This design was run with modified .lib files in place of the original ASAP7 PDK's. Gate delays, capacitances and power were changed (see the excerpt below), so these are not the results of the original ASAP7. The PDK's .lef, .gds and wire RC files are unchanged.

**src/rtl/guineveer_mem2axi.sv**
```systemverilog
// guineveer_mem2axi: single-outstanding bridge from a req/gnt/rvalid memory port to one AXI4 manager port.
// Optional feature macro GUINEVEER_MEM2AXI_ERR_EN: report SLVERR/DECERR on mem_err_o and zero errored read data.

typedef struct packed {
    logic [0:0]  id;
    logic [31:0] addr;
    logic [7:0]  len;
    logic [2:0]  size;
    logic [1:0]  burst;
    logic        lock;
    logic [3:0]  cache;
    logic [2:0]  prot;
    logic [3:0]  qos;
    logic [3:0]  region;
    logic [5:0]  atop;
    logic [0:0]  user;
} guineveer_mem2axi_aw_t;

typedef struct packed {
    logic [63:0] data;
    logic [7:0]  strb;
    logic        last;
    logic [0:0]  user;
} guineveer_mem2axi_w_t;

typedef struct packed {
    logic [0:0]  id;
    logic [31:0] addr;
    logic [7:0]  len;
    logic [2:0]  size;
    logic [1:0]  burst;
    logic        lock;
    logic [3:0]  cache;
    logic [2:0]  prot;
    logic [3:0]  qos;
    logic [3:0]  region;
    logic [0:0]  user;
} guineveer_mem2axi_ar_t;

typedef struct packed {
    logic [0:0] id;
    logic [1:0] resp;
    logic [0:0] user;
} guineveer_mem2axi_b_t;

typedef struct packed {
    logic [0:0]  id;
    logic [63:0] data;
    logic [1:0]  resp;
    logic        last;
    logic [0:0]  user;
} guineveer_mem2axi_r_t;

typedef struct packed {
    guineveer_mem2axi_aw_t aw;
    logic                  aw_valid;
    guineveer_mem2axi_w_t  w;
    logic                  w_valid;
    logic                  b_ready;
    guineveer_mem2axi_ar_t ar;
    logic                  ar_valid;
    logic                  r_ready;
} guineveer_mem2axi_req_t;

typedef struct packed {
    logic                 aw_ready;
    logic                 ar_ready;
    logic                 w_ready;
    logic                 b_valid;
    guineveer_mem2axi_b_t b;
    logic                 r_valid;
    guineveer_mem2axi_r_t r;
} guineveer_mem2axi_resp_t;

module guineveer_mem2axi #(
    parameter int unsigned ADDR_WIDTH = 32,
    parameter int unsigned DATA_WIDTH = 64,
    parameter int unsigned ID_WIDTH   = 1,
    parameter type AXI_REQ_T  = guineveer_mem2axi_req_t,
    parameter type AXI_RESP_T = guineveer_mem2axi_resp_t
) (
    input  logic                    clk_i,
    input  logic                    rst_ni,
    input  logic                    mem_req_i,
    output logic                    mem_gnt_o,
    input  logic [ADDR_WIDTH-1:0]   mem_addr_i,
    input  logic                    mem_we_i,
    input  logic [DATA_WIDTH-1:0]   mem_wdata_i,
    input  logic [DATA_WIDTH/8-1:0] mem_strb_i,
    output logic                    mem_rvalid_o,
    output logic [DATA_WIDTH-1:0]   mem_rdata_o,
    output logic                    mem_err_o,
    output AXI_REQ_T                axi_req_o,
    input  AXI_RESP_T               axi_resp_i
);

    localparam int unsigned STRB_W = DATA_WIDTH / 8;
    localparam int unsigned AXI_SIZE = $clog2(STRB_W);
    localparam logic [ADDR_WIDTH-1:0] ALIGN_MASK = ~ADDR_WIDTH'(STRB_W - 1);
    localparam logic [ID_WIDTH-1:0] AXI_ID = '0;

    typedef enum logic [2:0] {S_IDLE, S_AR, S_R, S_AWW, S_B} state_e;

    state_e                  r_state;
    state_e                  w_state_nxt;
    logic [ADDR_WIDTH-1:0]   r_addr;
    logic [DATA_WIDTH-1:0]   r_wdata;
    logic [STRB_W-1:0]       r_strb;
    logic                    r_aw_done;
    logic                    r_w_done;
    logic                    r_rvalid;
    logic [DATA_WIDTH-1:0]   r_rdata;
    logic                    r_err;
    logic                    w_aw_hs;
    logic                    w_w_hs;
    logic                    w_r_hs;
    logic                    w_b_hs;
    logic                    w_rd_err;
    logic                    w_wr_err;
    logic                    w_unused;

    assign w_aw_hs = (r_state == S_AWW) && !r_aw_done && axi_resp_i.aw_ready;
    assign w_w_hs  = (r_state == S_AWW) && !r_w_done && axi_resp_i.w_ready;
    assign w_r_hs  = (r_state == S_R) && axi_resp_i.r_valid;
    assign w_b_hs  = (r_state == S_B) && axi_resp_i.b_valid;

`ifdef GUINEVEER_MEM2AXI_ERR_EN
    // resp[1] set means SLVERR (2'b10) or DECERR (2'b11)
    assign w_rd_err = axi_resp_i.r.resp[1];
    assign w_wr_err = axi_resp_i.b.resp[1];
`else
    assign w_rd_err = 1'b0;
    assign w_wr_err = 1'b0;
`endif

    assign w_unused = ^{axi_resp_i, mem_addr_i};

    always_ff @(posedge clk_i or negedge rst_ni) begin
        if (!rst_ni) begin
            r_state <= S_IDLE;
        end else begin
            r_state <= w_state_nxt;
        end
    end

    always_comb begin
        w_state_nxt = r_state;
        mem_gnt_o   = 1'b0;
        axi_req_o   = '0;
        axi_req_o.aw.id    = AXI_ID;
        axi_req_o.aw.addr  = r_addr;
        axi_req_o.aw.size  = 3'(AXI_SIZE);
        axi_req_o.aw.burst = 2'b01;
        axi_req_o.w.data   = r_wdata;
        axi_req_o.w.strb   = r_strb;
        axi_req_o.w.last   = 1'b1;
        axi_req_o.ar.id    = AXI_ID;
        axi_req_o.ar.addr  = r_addr;
        axi_req_o.ar.size  = 3'(AXI_SIZE);
        axi_req_o.ar.burst = 2'b01;
        case (r_state)
            S_IDLE: begin
                mem_gnt_o = mem_req_i;
                if (mem_req_i) begin
                    w_state_nxt = mem_we_i ? S_AWW : S_AR;
                end
            end
            S_AR: begin
                axi_req_o.ar_valid = 1'b1;
                if (axi_resp_i.ar_ready) begin
                    w_state_nxt = S_R;
                end
            end
            S_R: begin
                axi_req_o.r_ready = 1'b1;
                if (axi_resp_i.r_valid) begin
                    w_state_nxt = S_IDLE;
                end
            end
            S_AWW: begin
                // AW and W complete independently; leave only once both are done
                axi_req_o.aw_valid = !r_aw_done;
                axi_req_o.w_valid  = !r_w_done;
                if ((r_aw_done || w_aw_hs) && (r_w_done || w_w_hs)) begin
                    w_state_nxt = S_B;
                end
            end
            S_B: begin
                axi_req_o.b_ready = 1'b1;
                if (axi_resp_i.b_valid) begin
                    w_state_nxt = S_IDLE;
                end
            end
            default: begin
                w_state_nxt = S_IDLE;
            end
        endcase
    end

    always_ff @(posedge clk_i or negedge rst_ni) begin
        if (!rst_ni) begin
            r_aw_done <= 1'b0;
            r_w_done  <= 1'b0;
            r_rvalid  <= 1'b0;
            r_rdata   <= '0;
            r_err     <= 1'b0;
        end else begin
            r_rvalid <= w_r_hs || w_b_hs;
            if (mem_gnt_o) begin
                r_aw_done <= 1'b0;
                r_w_done  <= 1'b0;
            end else begin
                if (w_aw_hs) r_aw_done <= 1'b1;
                if (w_w_hs)  r_w_done  <= 1'b1;
            end
            if (w_r_hs) begin
                r_rdata <= w_rd_err ? '0 : axi_resp_i.r.data;
                r_err   <= w_rd_err;
            end
            if (w_b_hs) begin
                r_err <= w_wr_err;
            end
        end
    end

    // request payload is only consumed while a transaction is in flight
    always_ff @(posedge clk_i) begin
        if (mem_gnt_o) begin
            r_addr  <= mem_addr_i & ALIGN_MASK;
            r_wdata <= mem_wdata_i;
            r_strb  <= mem_strb_i;
        end
    end

    assign mem_rvalid_o = r_rvalid;
    assign mem_rdata_o  = r_rdata;
    assign mem_err_o    = r_err;

endmodule

```
**config.mk**
```make
export PLATFORM = asap7
export DESIGN_NAME = guineveer_mem2axi
export DESIGN_NICKNAME = d
export VERILOG_FILES = /design/src/rtl/guineveer_mem2axi.sv
export SDC_FILE = /design/constraint.sdc
export NUM_CORES = 1
export LEC_CHECK = 0
export BUFFER_PORTS_ARGS = -buffer_cell BUFx4_ASAP7_75t_R
export CORE_MARGIN = 1.2
export CORE_UTILIZATION = 40
export CORNER = TC
export CTS_BUF_LIST = BUFx8_ASAP7_75t_R
export DETAILED_ROUTE_END_ITERATION = 10
export GPL_TIMING_DRIVEN = 0
export PLACE_DENSITY = 0.72
export SETUP_SLACK_MARGIN = 15.0
export SYNTH_ARGS = -nofsm -noshare
export SYNTH_HDL_FRONTEND = slang
export SYNTH_SLANG_ARGS = --single-unit
export TC_NLDM_LIB_FILES = /design/modified/asap7sc7p5t_AO_RVT_TT_nldm_211120.lib /design/modified/asap7sc7p5t_INVBUF_RVT_TT_nldm_220122.lib /design/modified/asap7sc7p5t_OA_RVT_TT_nldm_211120.lib /design/modified/asap7sc7p5t_SIMPLE_RVT_TT_nldm_211120.lib /design/modified/asap7sc7p5t_SEQ_RVT_TT_nldm_220123.lib
```
**constraint.sdc**
```tcl
# times in ps, capacitances in fF
create_clock -name clk_i -period 670 [get_ports clk_i]
set_input_delay 67 -clock clk_i [delete_from_list [all_inputs] [get_ports clk_i]]
set_output_delay 67 -clock clk_i [all_outputs]
set_load 1 [all_outputs]
```
**asap7_excerpts/config.mk**
```make
# Excerpt of asap7/config.mk
# The design's config.mk overrides what is set with ?=.
export DONT_USE_CELLS          = *x1p*_ASAP7* *xp*_ASAP7*
export DONT_USE_CELLS          += SDF* ICG*
export IO_PLACER_H             ?= M4
export IO_PLACER_V             ?= M5
export MIN_ROUTING_LAYER       ?= M2
export MIN_CLK_ROUTING_LAYER   ?= M4
export MAX_ROUTING_LAYER       ?= M7
```
**asap7_excerpts/tech.lef**
```lef
# Excerpt of asap7/lef/asap7_tech_1x_201209.lef
LAYER M2
  TYPE ROUTING ;
  DIRECTION HORIZONTAL ;
  WIDTH 0.018 ;
  PITCH 0.045 0.036 ;
END M2
LAYER M3
  TYPE ROUTING ;
  DIRECTION VERTICAL ;
  PITCH 0.036 ;
  WIDTH 0.018 ;
END M3
LAYER M4
  TYPE ROUTING ;
  DIRECTION HORIZONTAL ;
  PITCH 0.048 ;
  WIDTH 0.024 ;
END M4
LAYER M5
  TYPE ROUTING ;
  DIRECTION VERTICAL ;
  PITCH 0.048 ;
  WIDTH 0.024 ;
END M5
LAYER M6
  TYPE ROUTING ;
  DIRECTION HORIZONTAL ;
  PITCH 0.064 ;
  WIDTH 0.032 ;
END M6
LAYER M7
  TYPE ROUTING ;
  DIRECTION VERTICAL ;
  PITCH 0.064 ;
  WIDTH 0.032 ;
  TYPE ROUTING ;
  DIRECTION VERTICAL ;
END M7
# Excerpt of asap7/lef/asap7sc7p5t_28_R_1x_220121a.lef
SITE asap7sc7p5t
  CLASS CORE ;
  SIZE 0.054 BY 0.270 ;
END asap7sc7p5t
```
**asap7_excerpts/setRC.tcl**
```tcl
# Excerpt of asap7/setRC.tcl
# Resistance in kohm and capacitance in fF, per um of wire. Final timing uses extracted values instead.
set_layer_rc -layer M2 -resistance 4.62311E-02 -capacitance 1.84542E-01
set_layer_rc -layer M3 -resistance 3.63251E-02 -capacitance 1.53955E-01
set_layer_rc -layer M4 -resistance 2.03083E-02 -capacitance 1.89434E-01
set_layer_rc -layer M5 -resistance 1.93005E-02 -capacitance 1.71593E-01
set_layer_rc -layer M6 -resistance 1.18619E-02 -capacitance 1.76146E-01
set_layer_rc -layer M7 -resistance 1.25311E-02 -capacitance 1.47030E-01
set_wire_rc -signal -resistance 3.23151E-02 -capacitance 1.73323E-01
set_wire_rc -clock -resistance 5.13971E-02 -capacitance 1.44549E-01
```
**asap7_excerpts/modified/cells.lib**
```liberty
/* modified .lib (not the original values) */
/* Excerpt of the modified library that the flow read. Cells: for some kinds of gate, the type with
   the most total area after synthesis of the first run. Some cells of the worst setup path after
   synthesis of the first run are included. Some of that path's arcs have their delay table, with
   only the index points near the path's slews and loads. The other tables are samples, cut to their
   first index points. Units and nominal conditions, the same in each file, are given once.
   Everything else is left out. */
/* /design/modified/asap7sc7p5t_AO_RVT_TT_nldm_211120.lib (modified) */
library (asap7sc7p5t_AO_RVT_TT_nldm_211120) {
  delay_model : table_lookup;
  capacitive_load_unit (1,ff);
  leakage_power_unit : "1pW";
  time_unit : "1ps";
  voltage_unit : "1V";
  input_threshold_pct_fall : 50;
  input_threshold_pct_rise : 50;
  nom_voltage : 0.7;
  output_threshold_pct_fall : 50;
  output_threshold_pct_rise : 50;
  slew_lower_threshold_pct_fall : 10;
  slew_lower_threshold_pct_rise : 10;
  slew_upper_threshold_pct_fall : 90;
  slew_upper_threshold_pct_rise : 90;
  lu_table_template (delay_template_7x7_x1) {
    variable_1 : input_net_transition;
    variable_2 : total_output_net_capacitance;
  }
  power_lut_template (power_template_7x7_x1) {
    variable_1 : input_transition_time;
    variable_2 : total_output_net_capacitance;
  }
  cell (AO21x1_ASAP7_75t_R) {
    area : 0.08748;
    leakage_power () {
      value : 71.5865;
    }
    pin (Y) {
      direction : output;
      function : "(A1 * A2) + (B)";
      timing () {
        related_pin : "A1";
        timing_sense : positive_unate;
        timing_type : combinational;
        cell_rise (delay_template_7x7_x1) {
          index_1 ("5, 10");
          index_2 ("0.72, 1.44, 2.88");
          values ( \
            "18.3431, 21.9433, 28.4854", \
            "19.5619, 23.1604, 29.6965" \
          );
        }
      }
      internal_power () {
        related_pin : "B";
        when : "(!A1 * !A2)";
        rise_power (power_template_7x7_x1) {
          index_1 ("5, 10");
          index_2 ("0.72, 1.44, 2.88");
          values ( \
            "0.0626646, 0.0651781, 0.0672359", \
            "0.0600854, 0.0624569, 0.0645904" \
          );
        }
      }
    }
    pin (A1) {
      direction : input;
      capacitance : 0.695031;
    }
    pin (A2) {
      direction : input;
      capacitance : 0.712525;
    }
    pin (B) {
      direction : input;
      capacitance : 0.713421;
    }
  }
}
/* /design/modified/asap7sc7p5t_INVBUF_RVT_TT_nldm_220122.lib (modified) */
library (asap7sc7p5t_INVBUF_RVT_TT_nldm_211120) {
  lu_table_template (delay_template_7x7_x1) {
    variable_1 : input_net_transition;
    variable_2 : total_output_net_capacitance;
  }
  cell (BUFx12f_ASAP7_75t_R) {
    area : 0.26244;
    pin (Y) {
      direction : output;
      function : "A";
      timing () {
        related_pin : "A";
        timing_sense : positive_unate;
        timing_type : combinational;
        cell_rise (delay_template_7x7_x1) {
          index_1 ("20, 40");
          index_2 ("5.76, 11.52");
          values ( \
            "29.6852, 33.4684", \
            "36.8411, 40.7225" \
          );
        }
      }
    }
    pin (A) {
      direction : input;
      capacitance : 2.06173;
    }
  }
  cell (BUFx2_ASAP7_75t_R) {
    area : 0.0729;
    leakage_power () {
      value : 130.969;
    }
    pin (Y) {
      direction : output;
      function : "A";
    }
    pin (A) {
      direction : input;
      capacitance : 0.470166;
    }
  }
  cell (BUFx6f_ASAP7_75t_R) {
    area : 0.1458;
    pin (Y) {
      direction : output;
      function : "A";
      timing () {
        related_pin : "A";
        timing_sense : positive_unate;
        timing_type : combinational;
        cell_rise (delay_template_7x7_x1) {
          index_1 ("10, 20, 40, 80");
          index_2 ("2.88, 5.76, 11.52, 23.04");
          values ( \
            "24.1373, 27.6895, 33.9496, 45.6312", \
            "28.9965, 32.5343, 38.7685, 50.4395", \
            "36.3241, 39.9703, 46.273, 58.0024", \
            "46.3157, 50.133, 56.5453, 68.2899" \
          );
        }
      }
    }
    pin (A) {
      direction : input;
      capacitance : 1.05853;
    }
  }
  cell (INVx1_ASAP7_75t_R) {
    area : 0.04374;
    leakage_power () {
      value : 39.9039;
    }
    pin (Y) {
      direction : output;
      function : "!A";
      timing () {
        related_pin : "A";
        timing_sense : negative_unate;
        timing_type : combinational;
        cell_rise (delay_template_7x7_x1) {
          index_1 ("5, 10, 20");
          index_2 ("0.72, 1.44");
          values ( \
            "6.76901, 9.64443", \
            "8.52537, 11.3836", \
            "11.3613, 14.9632" \
          );
        }
      }
    }
    pin (A) {
      direction : input;
      capacitance : 0.799707;
    }
  }
}
/* /design/modified/asap7sc7p5t_OA_RVT_TT_nldm_211120.lib (modified) */
library (asap7sc7p5t_OA_RVT_TT_nldm_211120) {
  lu_table_template (delay_template_7x7_x1) {
    variable_1 : input_net_transition;
    variable_2 : total_output_net_capacitance;
  }
  cell (OA211x2_ASAP7_75t_R) {
    area : 0.11664;
    leakage_power () {
      value : 145.77;
    }
    pin (Y) {
      direction : output;
      function : "(A1 * B * C) + (A2 * B * C)";
      timing () {
        related_pin : "A1";
        timing_sense : positive_unate;
        timing_type : combinational;
        cell_rise (delay_template_7x7_x1) {
          index_1 ("5, 10, 20");
          index_2 ("1.44, 2.88, 5.76");
          values ( \
            "32.822, 38.0454, 46.7665", \
            "34.5799, 39.81, 48.5207", \
            "38.4415, 43.6526, 52.3376" \
          );
        }
      }
    }
    pin (A1) {
      direction : input;
      capacitance : 0.497854;
    }
    pin (A2) {
      direction : input;
      capacitance : 0.527246;
    }
    pin (B) {
      direction : input;
      capacitance : 0.401688;
    }
    pin (C) {
      direction : input;
      capacitance : 0.412543;
    }
  }
}
/* /design/modified/asap7sc7p5t_SIMPLE_RVT_TT_nldm_211120.lib (modified) */
library (asap7sc7p5t_SIMPLE_RVT_TT_nldm_211120) {
  lu_table_template (delay_template_7x7_x1) {
    variable_1 : input_net_transition;
    variable_2 : total_output_net_capacitance;
  }
  power_lut_template (power_template_7x7_x1) {
    variable_1 : input_transition_time;
    variable_2 : total_output_net_capacitance;
  }
  cell (AND2x2_ASAP7_75t_R) {
    area : 0.08748;
    leakage_power () {
      value : 167.76;
    }
    pin (Y) {
      direction : output;
      function : "(A * B)";
      timing () {
        related_pin : "A";
        timing_sense : positive_unate;
        timing_type : combinational;
        cell_rise (delay_template_7x7_x1) {
          index_1 ("20, 40, 80");
          index_2 ("1.44, 2.88");
          values ( \
            "31.0556, 35.881", \
            "36.1915, 41.0977", \
            "43.5702, 48.6865" \
          );
        }
      }
    }
    pin (A) {
      direction : input;
      capacitance : 0.604158;
    }
    pin (B) {
      direction : input;
      capacitance : 0.657902;
    }
  }
  cell (NAND2x1_ASAP7_75t_R) {
    area : 0.08748;
    leakage_power () {
      value : 75.7255;
    }
    pin (Y) {
      direction : output;
      function : "(!A) + (!B)";
      timing () {
        related_pin : "A";
        timing_sense : negative_unate;
        timing_type : combinational;
        cell_rise (delay_template_7x7_x1) {
          index_1 ("5, 10, 20");
          index_2 ("0.72, 1.44, 2.88");
          values ( \
            "11.7261, 15.0757, 21.6088", \
            "13.6645, 17.124, 23.6353", \
            "17.7983, 21.1926, 27.7846" \
          );
        }
      }
    }
    pin (A) {
      direction : input;
      capacitance : 0.891165;
    }
    pin (B) {
      direction : input;
      capacitance : 0.891298;
    }
  }
  cell (NOR2x1_ASAP7_75t_R) {
    area : 0.08748;
    leakage_power () {
      value : 68.1121;
    }
    pin (Y) {
      direction : output;
      function : "(!A * !B)";
      timing () {
        related_pin : "A";
        timing_sense : negative_unate;
        timing_type : combinational;
        cell_rise (delay_template_7x7_x1) {
          index_1 ("5, 10");
          index_2 ("0.72, 1.44");
          values ( \
            "10.9205, 14.2217", \
            "12.6897, 16.017" \
          );
        }
      }
      internal_power () {
        related_pin : "B";
        rise_power (power_template_7x7_x1) {
          index_1 ("5, 10");
          index_2 ("0.72, 1.44");
          values ( \
            "0.14141, 0.144182", \
            "0.136927, 0.141191" \
          );
        }
      }
    }
    pin (A) {
      direction : input;
      capacitance : 1.21165;
    }
    pin (B) {
      direction : input;
      capacitance : 1.23079;
    }
  }
  cell (OR4x1_ASAP7_75t_R) {
    area : 0.10206;
    leakage_power () {
      value : 87.0504;
    }
    pin (Y) {
      direction : output;
      function : "(A) + (B) + (C) + (D)";
      timing () {
        related_pin : "A";
        timing_sense : positive_unate;
        timing_type : combinational;
        cell_rise (delay_template_7x7_x1) {
          index_1 ("5, 10, 20");
          index_2 ("0.72, 1.44, 2.88");
          values ( \
            "13.6315, 16.7278, 22.6091", \
            "15.3433, 18.425, 24.3117", \
            "18.2874, 21.3709, 27.2653" \
          );
        }
      }
    }
    pin (A) {
      direction : input;
      capacitance : 0.620022;
    }
    pin (B) {
      direction : input;
      capacitance : 0.573929;
    }
    pin (C) {
      direction : input;
      capacitance : 0.569688;
    }
    pin (D) {
      direction : input;
      capacitance : 0.589921;
    }
  }
  cell (TIEHIx1_ASAP7_75t_R) {
    area : 0.04374;
    leakage_power () {
      value : 0.885601;
    }
    pin (H) {
      direction : output;
      function : "1";
    }
  }
}
/* /design/modified/asap7sc7p5t_SEQ_RVT_TT_nldm_220123.lib (modified) */
library (asap7sc7p5t_SEQ_RVT_TT_nldm_220123) {
  lu_table_template (delay_template_7x7) {
    variable_1 : input_net_transition;
    variable_2 : total_output_net_capacitance;
  }
  power_lut_template (passive_power_template_7x1) {
    variable_1 : input_transition_time;
  }
  cell (DFFASRHQNx1_ASAP7_75t_R) {
    area : 0.37908;
    pin (QN) {
      direction : output;
      function : "IQN";
      timing () {
        related_pin : "CLK";
        timing_sense : non_unate;
        timing_type : rising_edge;
        cell_rise (delay_template_7x7) {
          index_1 ("5, 10, 20");
          index_2 ("0.72, 1.44");
          values ( \
            "75.9033, 83.5794", \
            "78.4558, 86.1295", \
            "83.4218, 91.1211" \
          );
        }
      }
    }
    pin (CLK) {
      direction : input;
      capacitance : 0.41198;
    }
    pin (D) {
      direction : input;
      capacitance : 0.499894;
    }
    pin (RESETN) {
      direction : input;
      capacitance : 0.658413;
    }
    pin (SETN) {
      direction : input;
      capacitance : 0.960711;
    }
    ff (IQN,IQNN) {
      clear : "!SETN";
      clocked_on : "CLK";
      next_state : "!D";
      preset : "!RESETN";
    }
  }
  cell (DFFHQNx1_ASAP7_75t_R) {
    area : 0.2916;
    leakage_power () {
      value : 156.221;
    }
    pin (QN) {
      direction : output;
      function : "IQN";
    }
    pin (CLK) {
      direction : input;
      capacitance : 0.422515;
      internal_power () {
        when : "(!D * !QN)";
        fall_power (passive_power_template_7x1) {
          index_1 ("5, 10, 20");
          values ( \
            "0.533668, 0.530477, 0.524991" \
          );
        }
      }
    }
    pin (D) {
      direction : input;
      capacitance : 0.497352;
    }
    ff (IQN,IQNN) {
      clocked_on : "CLK";
      next_state : "!D";
    }
  }
}
```
# results with the modified .lib
# The excerpt's cells in the synthesized netlist of the first run
[synth_cell_usage]
columns = ["lib_cell", "n", "total_area_um2"]
rows = [
  ["DFFHQNx1", 101, 29.452],
  ["DFFASRHQNx1", 70, 26.536],
  ["AO21x1", 166, 14.522],
  ["NOR2x1", 165, 14.434],
  ["BUFx2", 109, 7.946],
  ["INVx1", 174, 7.611],
  ["BUFx6f", 12, 1.750],
  ["BUFx12f", 5, 1.312],
  ["AND2x2", 4, 0.350],
  ["NAND2x1", 3, 0.262],
  ["OA211x2", 2, 0.233],
  ["OR4x1", 2, 0.204],
  ["TIEHIx1", 1, 0.044],
  ["other types (11)", 35, 3.266],
  ["all cells", 849, 107.921],
]

# Cell delays on the worst setup path before layout of the first run
# No wires, ideal clock.
[synth_path_start]
path_kind = "register -> output"
launch_clock_arrival_ps = 0.0
[synth_arcs]
columns = ["lib_cell", "pins", "edges", "in_slew_ps", "load_cap_fF", "arc_delay_ps", "out_arrival_ps"]
rows = [
  ["DFFASRHQNx1", "CLK->QN", "rise->rise", 0.0, 1.06, 76.9, 76.9],
  ["BUFx6f", "A->Y", "rise->rise", 33.3, 6.34, 38.1, 115.1],
  ["AND2x2", "A->Y", "rise->rise", 21.0, 1.40, 31.2, 146.2],
  ["AND3x1", "C->Y", "rise->rise", 15.8, 1.06, 36.2, 182.5],
  ["BUFx6f", "A->Y", "rise->rise", 21.8, 7.45, 35.0, 217.5],
  ["BUFx12f", "A->Y", "rise->rise", 22.6, 10.10, 33.5, 251.0],
  ["BUFx6f", "A->Y", "rise->rise", 19.3, 8.73, 35.4, 286.4],
]
[synth_capture]
arrival_ps = 286.4
required_time_ps = 603.0
setup_slack_ps = 316.6

# results with the modified .lib
==> results.toml, run 1 <==
[status]
outcome = "finished clean"

[die]
start_util = 0.407
rows = 60
ioPinCount = 464
core_area_sq_um = 265
die_height_microns = 18.8
dieArea_sq_um = 354
die_x_microns = 18.8

[power]
power_leakage_nw = 124
p_switching_uw = 618
pwr-share-clk = 0.122
comb_power_share = 0.495
p_sw_frac = 0.369
pwr-share-seq = 0.383
ir_drop_v = 0.00436
p_int_mw = 1.06
p_per_area_nw_per_um2 = 9770
power_mw = 1.68

[clock_network]
cts_buffers = 17
ctsHoldBuffers = 128
post_cts_resized = 0
clk_pin_slew_ps = 25
htreeDepth = 4
cts.sinks = 171
postCtsSetupRepairBufs = 0
cts-root-buf = "BUFx8"
clk_latency_ps = 94
cts_tree = "built"
cts_buffer_depth = 2

[placed_design]
port_buffers = 374
gp_congestion = 0.564
placed_area_sq_um = 156
dp_hpwl_microns = 2430
dp.cells = 1488

[route]
drt-initial-drc-count = 148
postRouteAntennaNets = 0
viasPerCell = 5.45
drc_errors = 0
routed_wl_microns = 3110
wl_per_cell_microns = 1.85
via_count = 9134
first_pass_iters = 4

[timing]
slew_violations = 0
timing.fmax_mhz = 1910
fin_setup_tns_ps = 0
period_needed_ps = 523
fin_skew_ps = 5.83
rsz0062_at_grt = "false"
fin_crit_sh = 0.781
max_slew_margin = 0.332
final-hold-violation-count = 0
setup_viol = 0
tightest_slew_ps = 214

[final_layout]
seq_area_sq_um = 56.0
final_nets = 1730
finalNonFillerCells = 1677
multi_input_area_sq_um = 31.5
diodes = 0
fillCellCount = 1325
drive_gt1_frac = 0.459
syn_to_final_growth_pct = 59.0
finish.utilization = 0.648
fin_area_sq_um = 172

[yosys]
yosys_warnings = 1
synth_ff_type = "DFFHQNx1"
syn_avg_cell_area_sq_um = 0.127
synth_cells = 849
synth_seq_cells = 171
netlist_area_sq_um = 108
synthArstFlopShare = 0.409
ys_seq_area_frac = 0.519
synthDistinctLibCells = 24

[critical_path]
cp-end-kind = "primary output"
crit_fanout = 10
crit_chain = "BUFx6f > AND2x2 > AND3x1 > BUFx6f > BUFx12f > BUFx6f > BUFx4"
cp.required_ps = 603
crit_path_top_delay_cell = "DFFASRHQNx1"
crit_path_max_incr_delay_ps = 89
arrival_ps = 456
crit_type = "flop to primary output"
crit_path_start_kind = "flop"
cp_common_cell = "BUFx6f"

[global_route]
grt_pass1_vias = 8845
grt_pass1_wl_microns = 4780
grt-ovfl-total = 0
grtUsageTotal = 0.104
grt_max_degree = 71

[min_path]
hold_path_class = "input port to flop"

[flow_run]
drv_cap = 0
==> stage by stage <==
step	worst slack, ps	hold slack, ps
floorplan	317	35.7
global placement	248	90.2
CTS	139	0.0265
detailed placement	250	93.5
finish	147	4.99
global route	127	0.0470
==> critical path: cells and delay by family, from the launching register on <==
kind | cells | cell delay, ps
simple gates | 2 | 71
buf+inv | 5 | 197
flops | 1 | 89
==> path summary, 6_finish.rpt <==
check	cells after the start	endpoint	startpoint	slack (ps)
setup / recovery	7	mem_gnt_o	r_state[2]	147
hold / removal	2	mem_rdata_o[10]	axi_resp_i[14]	5
setup reg to reg	6	mem_rdata_o[59]	r_state[1]	283
hold reg to reg	1	r_w_done	r_w_done	91
max in group asynchronous	2	r_aw_done	rst_ni	586
min in group asynchronous	2	mem_rdata_o[43]	rst_ni	27
==> area by class of cell <==
| class | instances | share of cell area |
|---|---|---|
| tie cells | 147 | 0.0375 |
| repair buffers | 531 | 0.289 |
| clock buffers | 17 | 0.0173 |
| plain buffers | 146 | 0.0743 |
| flip-flops and latches | 171 | 0.326 |
| well taps | 120 | 0.0204 |
| multi-input cells | 356 | 0.183 |
| clock inverters | 15 | 0.00748 |
| inverters | 174 | 0.0443 |
==> synth_stat cells, types with 3 or more instances <==
cell type / number / area (sq um)
AND3x1: 4 / 0.350
BUFx2: 109 / 7.95
AND2x2: 4 / 0.350
INVx1: 174 / 7.61
BUFx3: 20 / 1.75
DFFHQNx1: 101 / 29.5
DFFASRHQNx1: 70 / 26.5
BUFx12f: 5 / 1.31
NAND2x1: 3 / 0.262
AO21x1: 166 / 14.5
BUFx6f: 12 / 1.75
NOR2x1: 165 / 14.4
==> state kept, by name, summed over array words and instances, names as in the netlist <==
name	count
r_aw_done	1
mem_rdata_o	64
mem_rvalid_o	1
r_addr	29
r_w_done	1
r_state	3
r_wdata	64
r_strb	8
==> cells in the final DEF (no fill, tap or decap), types with 3 or more instances in the layout <==
cell type and count:
BUFx3 20, AND2x2 4, INVx4 7, NOR2x1 165, BUFx12f 5, AND3x1 4
INVx1 175, DFFHQNx1 101, BUFx2 266, TIEHIx1 77, DFFASRHQNx1 70, BUFx4 374
BUFx8 17, AO21x1 166, TIELOx1 70, NAND2x1 3, BUFx6f 12
==> kinds of logic after synthesis <==
group,Yosys count,share of synthesized area
DFF,171,0.519
buffers and inverters,320,0.189
AOI/OAI and AO/OA,174,0.143
other,2,0.000811
and+or+nand+nor,182,0.148
==> routing by layer <==
layer	track usage	routed length, microns
M2	0.217	1110
M3	0.183	1330
M4	0.0732	482
M5	0.0444	191
M6	0	0
M7	0	0
==> power groups by stage <==
stage          combinational (mW)  sequential (mW)  clock (mW)
3_3_place_gp                0.811            0.651           0
2_1_floorplan               0.451            0.642           0
6_report                    0.829            0.643       0.205
3_5_place_dp                0.815            0.654           0
4_1_cts                     0.831            0.643       0.209
5_1_grt                     0.878            0.653       0.217
(Power assumes the default switching activity.)
==> inputs of run 2 (changes only) <==
ABC_AREA = 1   (was unset)
clock period = 520 ps   (was 670 ps; I/O delays follow)
# results with the modified .lib
==> run 2 against run 1 <==
Net effect:
- power grew 31%
- clock power rose by 32%
- worst setup slack worse by 95 ps
- sequential power is 30% higher
- die area is essentially flat
- routed wire length increased by 0.58%
- combinational power grew 31%
- largest cell class unchanged
- highest routed layer unchanged
==> results.toml, run 2 <==
[timing]
layout_setup_ws_ps = 51.9
fin_skew_ps = 5.91
setup_viol = 0
final-hold-violation-count = 0
slew_violations = 0
max_slew_margin = 0.252
timing.hold.ws_ps = 5.97
tightest_slew_ps = 239
fin_crit_sh = 0.900
timing.fmax_mhz = 2140
rsz0062_at_grt = "false"
period_needed_ps = 468
fin_setup_tns_ps = 0

[global_route]
grtUsageTotal = 0.105
grt_pass1_vias = 9058
grt_max_degree = 71
grt-ovfl-total = 0
grt_pass1_wl_microns = 4870

[power]
p_sw_frac = 0.376
power_mw = 2.20
p_per_area_nw_per_um2 = 12700
power_leakage_nw = 123
pwr-share-clk = 0.123
p_switching_uw = 826
ir_drop_v = 0.00568
p_int_mw = 1.37
pwr-share-seq = 0.379
comb_power_share = 0.498

[placed_design]
dp_hpwl_microns = 2430
gp_congestion = 0.569
port_buffers = 374
dp.cells = 1493
placed_area_sq_um = 156
dp_worst_setup_slack_ps = 103

[clock_network]
clk_latency_ps = 95
cts_buffer_depth = 2
cts.sinks = 171
cts_buffers = 17
cts_tree = "built"
htreeDepth = 4
clk_pin_slew_ps = 28
cts-root-buf = "BUFx8"

[die]
core_area_sq_um = 265
start_util = 0.407
ioPinCount = 464
die_height_microns = 18.8
die_x_microns = 18.8
rows = 60
dieArea_sq_um = 354

[yosys]
synth_seq_cells = 171
yosys_warnings = 1
syn_avg_cell_area_sq_um = 0.126
synth_area_leaders = "DFFHQNx1, DFFASRHQNx1, NOR2x1, AO21x1, BUFx2"
synth_top_area_share = 0.273
ys_top_cells_by_count = "INVx1, NOR2x1, AO21x1"
synthDistinctLibCells = 24
synthArstFlopShare = 0.409
synth_ff_type = "DFFHQNx1"
synth_top_area_cell = "DFFHQNx1"
ys_seq_area_frac = 0.519
synth_cells = 854
netlist_area_sq_um = 108
yosys.cell_count.top_type = "INVx1"

[critical_path]
cp-end-kind = "primary output"
critPathTopFamily = "buffers and inverters"
crit_buf_inv = 4
crit_chain = "BUFx6f > NAND2x2 > NOR2x2 > NAND2x2 > INVx2 > BUFx6f > BUFx4f"
crit_path_start_kind = "flop"
crit_path_top_delay_cell = "DFFASRHQNx1"
crit_type = "flop to primary output"
crit_fanout = 19
arrival_ps = 416
cp.required_ps = 468
crit_path_max_incr_delay_ps = 91

[route]
first_pass_iters = 3
via_count = 9295
dr_wl_m4_microns = 470
wl_per_cell_microns = 1.85
postRouteAntennaNets = 0
viasPerCell = 5.49
drt-initial-drc-count = 131
routed_wl_microns = 3130
wl_m2_microns = 1110
detailroute.wirelength.m3_microns = 1350
drc_errors = 0

[status]
outcome = "finished clean"

[final_layout]
mostFrequentLayoutCells = "BUFx4, BUFx2, INVx1, NOR2x1, AO21x1"
finalNonFillerCells = 1693
diodes = 0
final_nets = 1746
finish.utilization = 0.651
syn_to_final_growth_pct = 60.0
fin_area_sq_um = 172
final_common_cell = "BUFx4"
drive_gt1_frac = 0.463

[min_path]
hold_path_class = "input port to async pin"

[flow_run]
drv_cap = 0
==> run 2: worst reg2reg max path: stages, from the launching register on <==
cell and delay [ps]:
DFFASRHQNx1 91, BUFx6f 43, NAND2x2 27, NOR2x2 24
NAND2x2 21, INVx2 18, BUFx6f 41, BUFx6f 46
NOR2x1 25, AO21x1 24
==> run 2: metal layers <==
| layer | global-route usage | share of wire | up-vias |
|---|---|---|---|
| M1 | - | - | 3694 |
| M2 | 0.229 | 0.36 | 4562 |
| M3 | 0.190 | 0.43 | 811 |
| M4 | 0.0602 | 0.15 | 228 |
| M5 | 0.0430 | 0.062 | 0 |
| M6 | 0 | 0 | 0 |
| M7 | 0 | 0 | - |
==> run 2: power groups by stage <==
stage / Sequential (mW) / Clock (mW) / Combinational (mW)
after CTS: 0.833 / 0.273 / 1.10
after detailed placement: 0.847 / 0 / 1.07
final: 0.833 / 0.270 / 1.09
after global routing: 0.847 / 0.284 / 1.16
after floorplan: 0.833 / 0 / 0.599
after global placement: 0.845 / 0 / 1.07
==> run 2: area by class of cell <==
class / count / area [sq um]
inverters: 180 / 7.89
clock buffers: 18 / 3.15
repair buffers: 543 / 50.5
multi-input cells: 357 / 32.0
fillers: 1332 / 92.6
clock inverters: 14 / 1.22
plain buffers: 143 / 11.8
tie cells: 147 / 6.43
flip-flops and latches: 171 / 56.0
well taps: 120 / 3.50
==> run 2: repair_timing <==
item,4_1_cts,5_1_grt
resized for setup,0,1
setup buffers,1,0
hold endpoints to repair,237,0
hold buffers,168,0
setup endpoints to repair,1,1
==> run 2: path summary, 6_finish.rpt <==
path | startpoint | end | slack, ps | depth (start not counted)
worst min-delay path | rst_ni | mem_rdata_o[7] | 6 | 2
worst max register to register | r_state[1] | r_wdata[38] | 145 | 9
worst max-delay path | r_state[1] | mem_gnt_o | 52 | 7
min in group clk_i | mem_we_i | r_state[1] | 7 | 4
max in group asynchronous | rst_ni | r_w_done | 442 | 2
worst min register to register | r_wdata[16] | r_wdata[16] | 101 | 2
==> run 2: kinds of logic (layout without fill, tap and decap cells) <==
logic type,count (synthesis),after routing,synth area share
buf+inv,324,898,0.183
simple gates,184,184,0.153
compound gates,173,173,0.144
flops,171,171,0.519
other cells,2,147,0.000811
==> inputs of run 3 (changes only) <==
==> constraint.sdc (replaced) <==
# times in ps, capacitances in fF
create_clock -name clk_i -period 520 [get_ports clk_i]
set_input_delay 78 -clock clk_i [delete_from_list [all_inputs] [get_ports clk_i]]
set_output_delay 78 -clock clk_i [all_outputs]
set_load 1 [all_outputs]
# results with the modified .lib
==> run 3 against run 2 <==
Net effect:
- die area unchanged
- maximum frequency decreased by 3.2%
- global-route usage down 0.72 points
- sequential power barely moved
- via count is 9.0% lower
- core utilization shrank 4.4 points
- clock-buffer cell count unchanged
- first-iteration DRC count down 41%
- sequential share of layout area grew 2.4 points
- routed wire length shrank 6.3%
==> results.toml, run 3 (synthesis gave the netlist of run 2 again) <==
[status]
outcome = "finished clean"

[die]
rows = 60
ioPinCount = 464
die_x_microns = 18.8
die_height_microns = 18.8
dieArea_sq_um = 354
core_area_sq_um = 265
start_util = 0.407

[power]
p_per_area_nw_per_um2 = 13500
power_mw = 2.18
power_leakage_nw = 113
ir_drop_v = 0.00537

[flow_run]
drv_cap = 0

[clock_network]
clk_latency_ps = 96
cts.sinks = 171
ctsHoldBuffers = 0
clk_pin_slew_ps = 28
cts-root-buf = "BUFx8"
htreeDepth = 4
cts_buffer_depth = 2
cts_tree = "built"
cts_buffers = 17

[critical_path]
cp_common_cell = "BUFx3"
arrival_ps = 406
cp-end-kind = "primary output"
reg2reg_slack_ps = 132
crit_path_max_incr_delay_ps = 91
cp.required_ps = 442
crit_path_start_kind = "flop"
crit_path_top_delay_cell = "DFFASRHQNx1"
crit_type = "flop to primary output"
crit_fanout = 6
crit_chain = "BUFx6f > BUFx3 > BUFx3 > NOR3x1 > INVx1 > NOR2x1 > BUFx4"

[timing]
fin_skew_ps = 6.11
fin_crit_sh = 0.930
period_needed_ps = 484
final-hold-violation-count = 0
max_slew_margin = 0.257
timing.fmax_mhz = 2070
layout_setup_ws_ps = 36.4
rsz0062_at_grt = "false"
tightest_slew_ps = 238
fin_setup_tns_ps = 0
setup_viol = 0
slew_violations = 0

[global_route]
grt-ovfl-total = 0
grt_max_degree = 71
grtUsageTotal = 0.0982
grt_pass1_vias = 7992
grt_pass1_wl_microns = 4450

[route]
via_count = 8456
postRouteAntennaNets = 0
drc_errors = 0
viasPerCell = 5.53
first_pass_iters = 4
routed_wl_microns = 2930
drt-initial-drc-count = 77
wl_per_cell_microns = 1.92

[final_layout]
final_common_cell = "BUFx4"
syn_to_final_growth_pct = 49.0
diodes = 0
final_nets = 1582
fillCellCount = 1459
fin_area_sq_um = 161
drive_gt1_frac = 0.400
finish.utilization = 0.606
mostFrequentLayoutCells = "BUFx4, INVx1, NOR2x1, AO21x1, BUFx2"

[min_path]
hold_path_class = "input port to async pin"

[placed_design]
gp_congestion = 0.569
placed_area_sq_um = 156
dp_hpwl_microns = 2430
dp_worst_setup_slack_ps = 76.6
port_buffers = 374
## run 3: changes by cell type in the layout (fill, tap and decap cells not counted)
| cell | delta |
|---|---|
| BUFx12f | +1 |
| BUFx6f | -1 |
| BUFx3 | +4 |
| BUFx2 | -168 |
## run 3: path summary, 6_finish.rpt
path | from | endpoint | cells past startpoint
setup / recovery | r_state[1] | axi_req_o[66] | 7
hold / removal | rst_ni | mem_rdata_o[0] | 1
setup reg to reg | r_state[1] | mem_rdata_o[51] | 8
hold reg to reg | r_wdata[16] | r_wdata[16] | 2
max in group asynchronous | rst_ni | r_state[1] | 1
min in group clk_i | axi_resp_i[45] | mem_rdata_o[41] | 2
## run 3: report_power, final
group	switching [mW]	total, mW	internal [mW]	leakage (nW)
registers	0.165	0.832	0.666	23.9
logic	0.497	1.08	0.578	83.9
clock network	0.151	0.270	0.119	5.24
total	0.813	2.18	1.36	113
## run 3: layout make-up
class                      count  area (sq um)  share of cell area
tap                          120          3.50              0.0218
clock buffer                  18          3.15              0.0196
sequential                   171          56.0               0.348
inverter                     180          7.89              0.0491
tie                          147          6.43              0.0400
buffer                       143          11.9              0.0740
clock inverter                14          1.22             0.00762
multi-input combinational    357          32.0               0.199
timing repair buffer         379          38.6               0.240
## run 3: routing by layer
metal / wire length (microns) / track usage / vias up / part of all wire
M1: - / - / 3366 / -
M4: 523 / 0.0819 / 249 / 0.18
M5: 254 / 0.0536 / 0 / 0.087
M2: 1020 / 0.201 / 4122 / 0.35
M7: 0 / 0 / - / 0
M3: 1130 / 0.157 / 719 / 0.39
M6: 0 / 0 / 0 / 0
## run 3: through the flow
stage | std cells | hold slack (ps)
4_1_cts | 1525 | 6.50
3_5_place_dp | 1493 | 101
6_report | 1529 | 4.01
3_3_place_gp | 1493 | 102
2_1_floorplan | 999 | 46.7
5_1_grt | 1529 | 2.99
## run 3: worst max-delay path: cells and delay by family, from the launching register on
kind,cells,cell delay [ps]
DFF,1,91
buffers and inverters,5,164
and+or+nand+nor,2,52
## run 3: timing repair
action	4_1_cts	5_1_grt
gates cloned	0	0
pin swaps	0	0
gates resized for setup	1	1
setup buffers	1	4
setup endpoints to repair	1	1
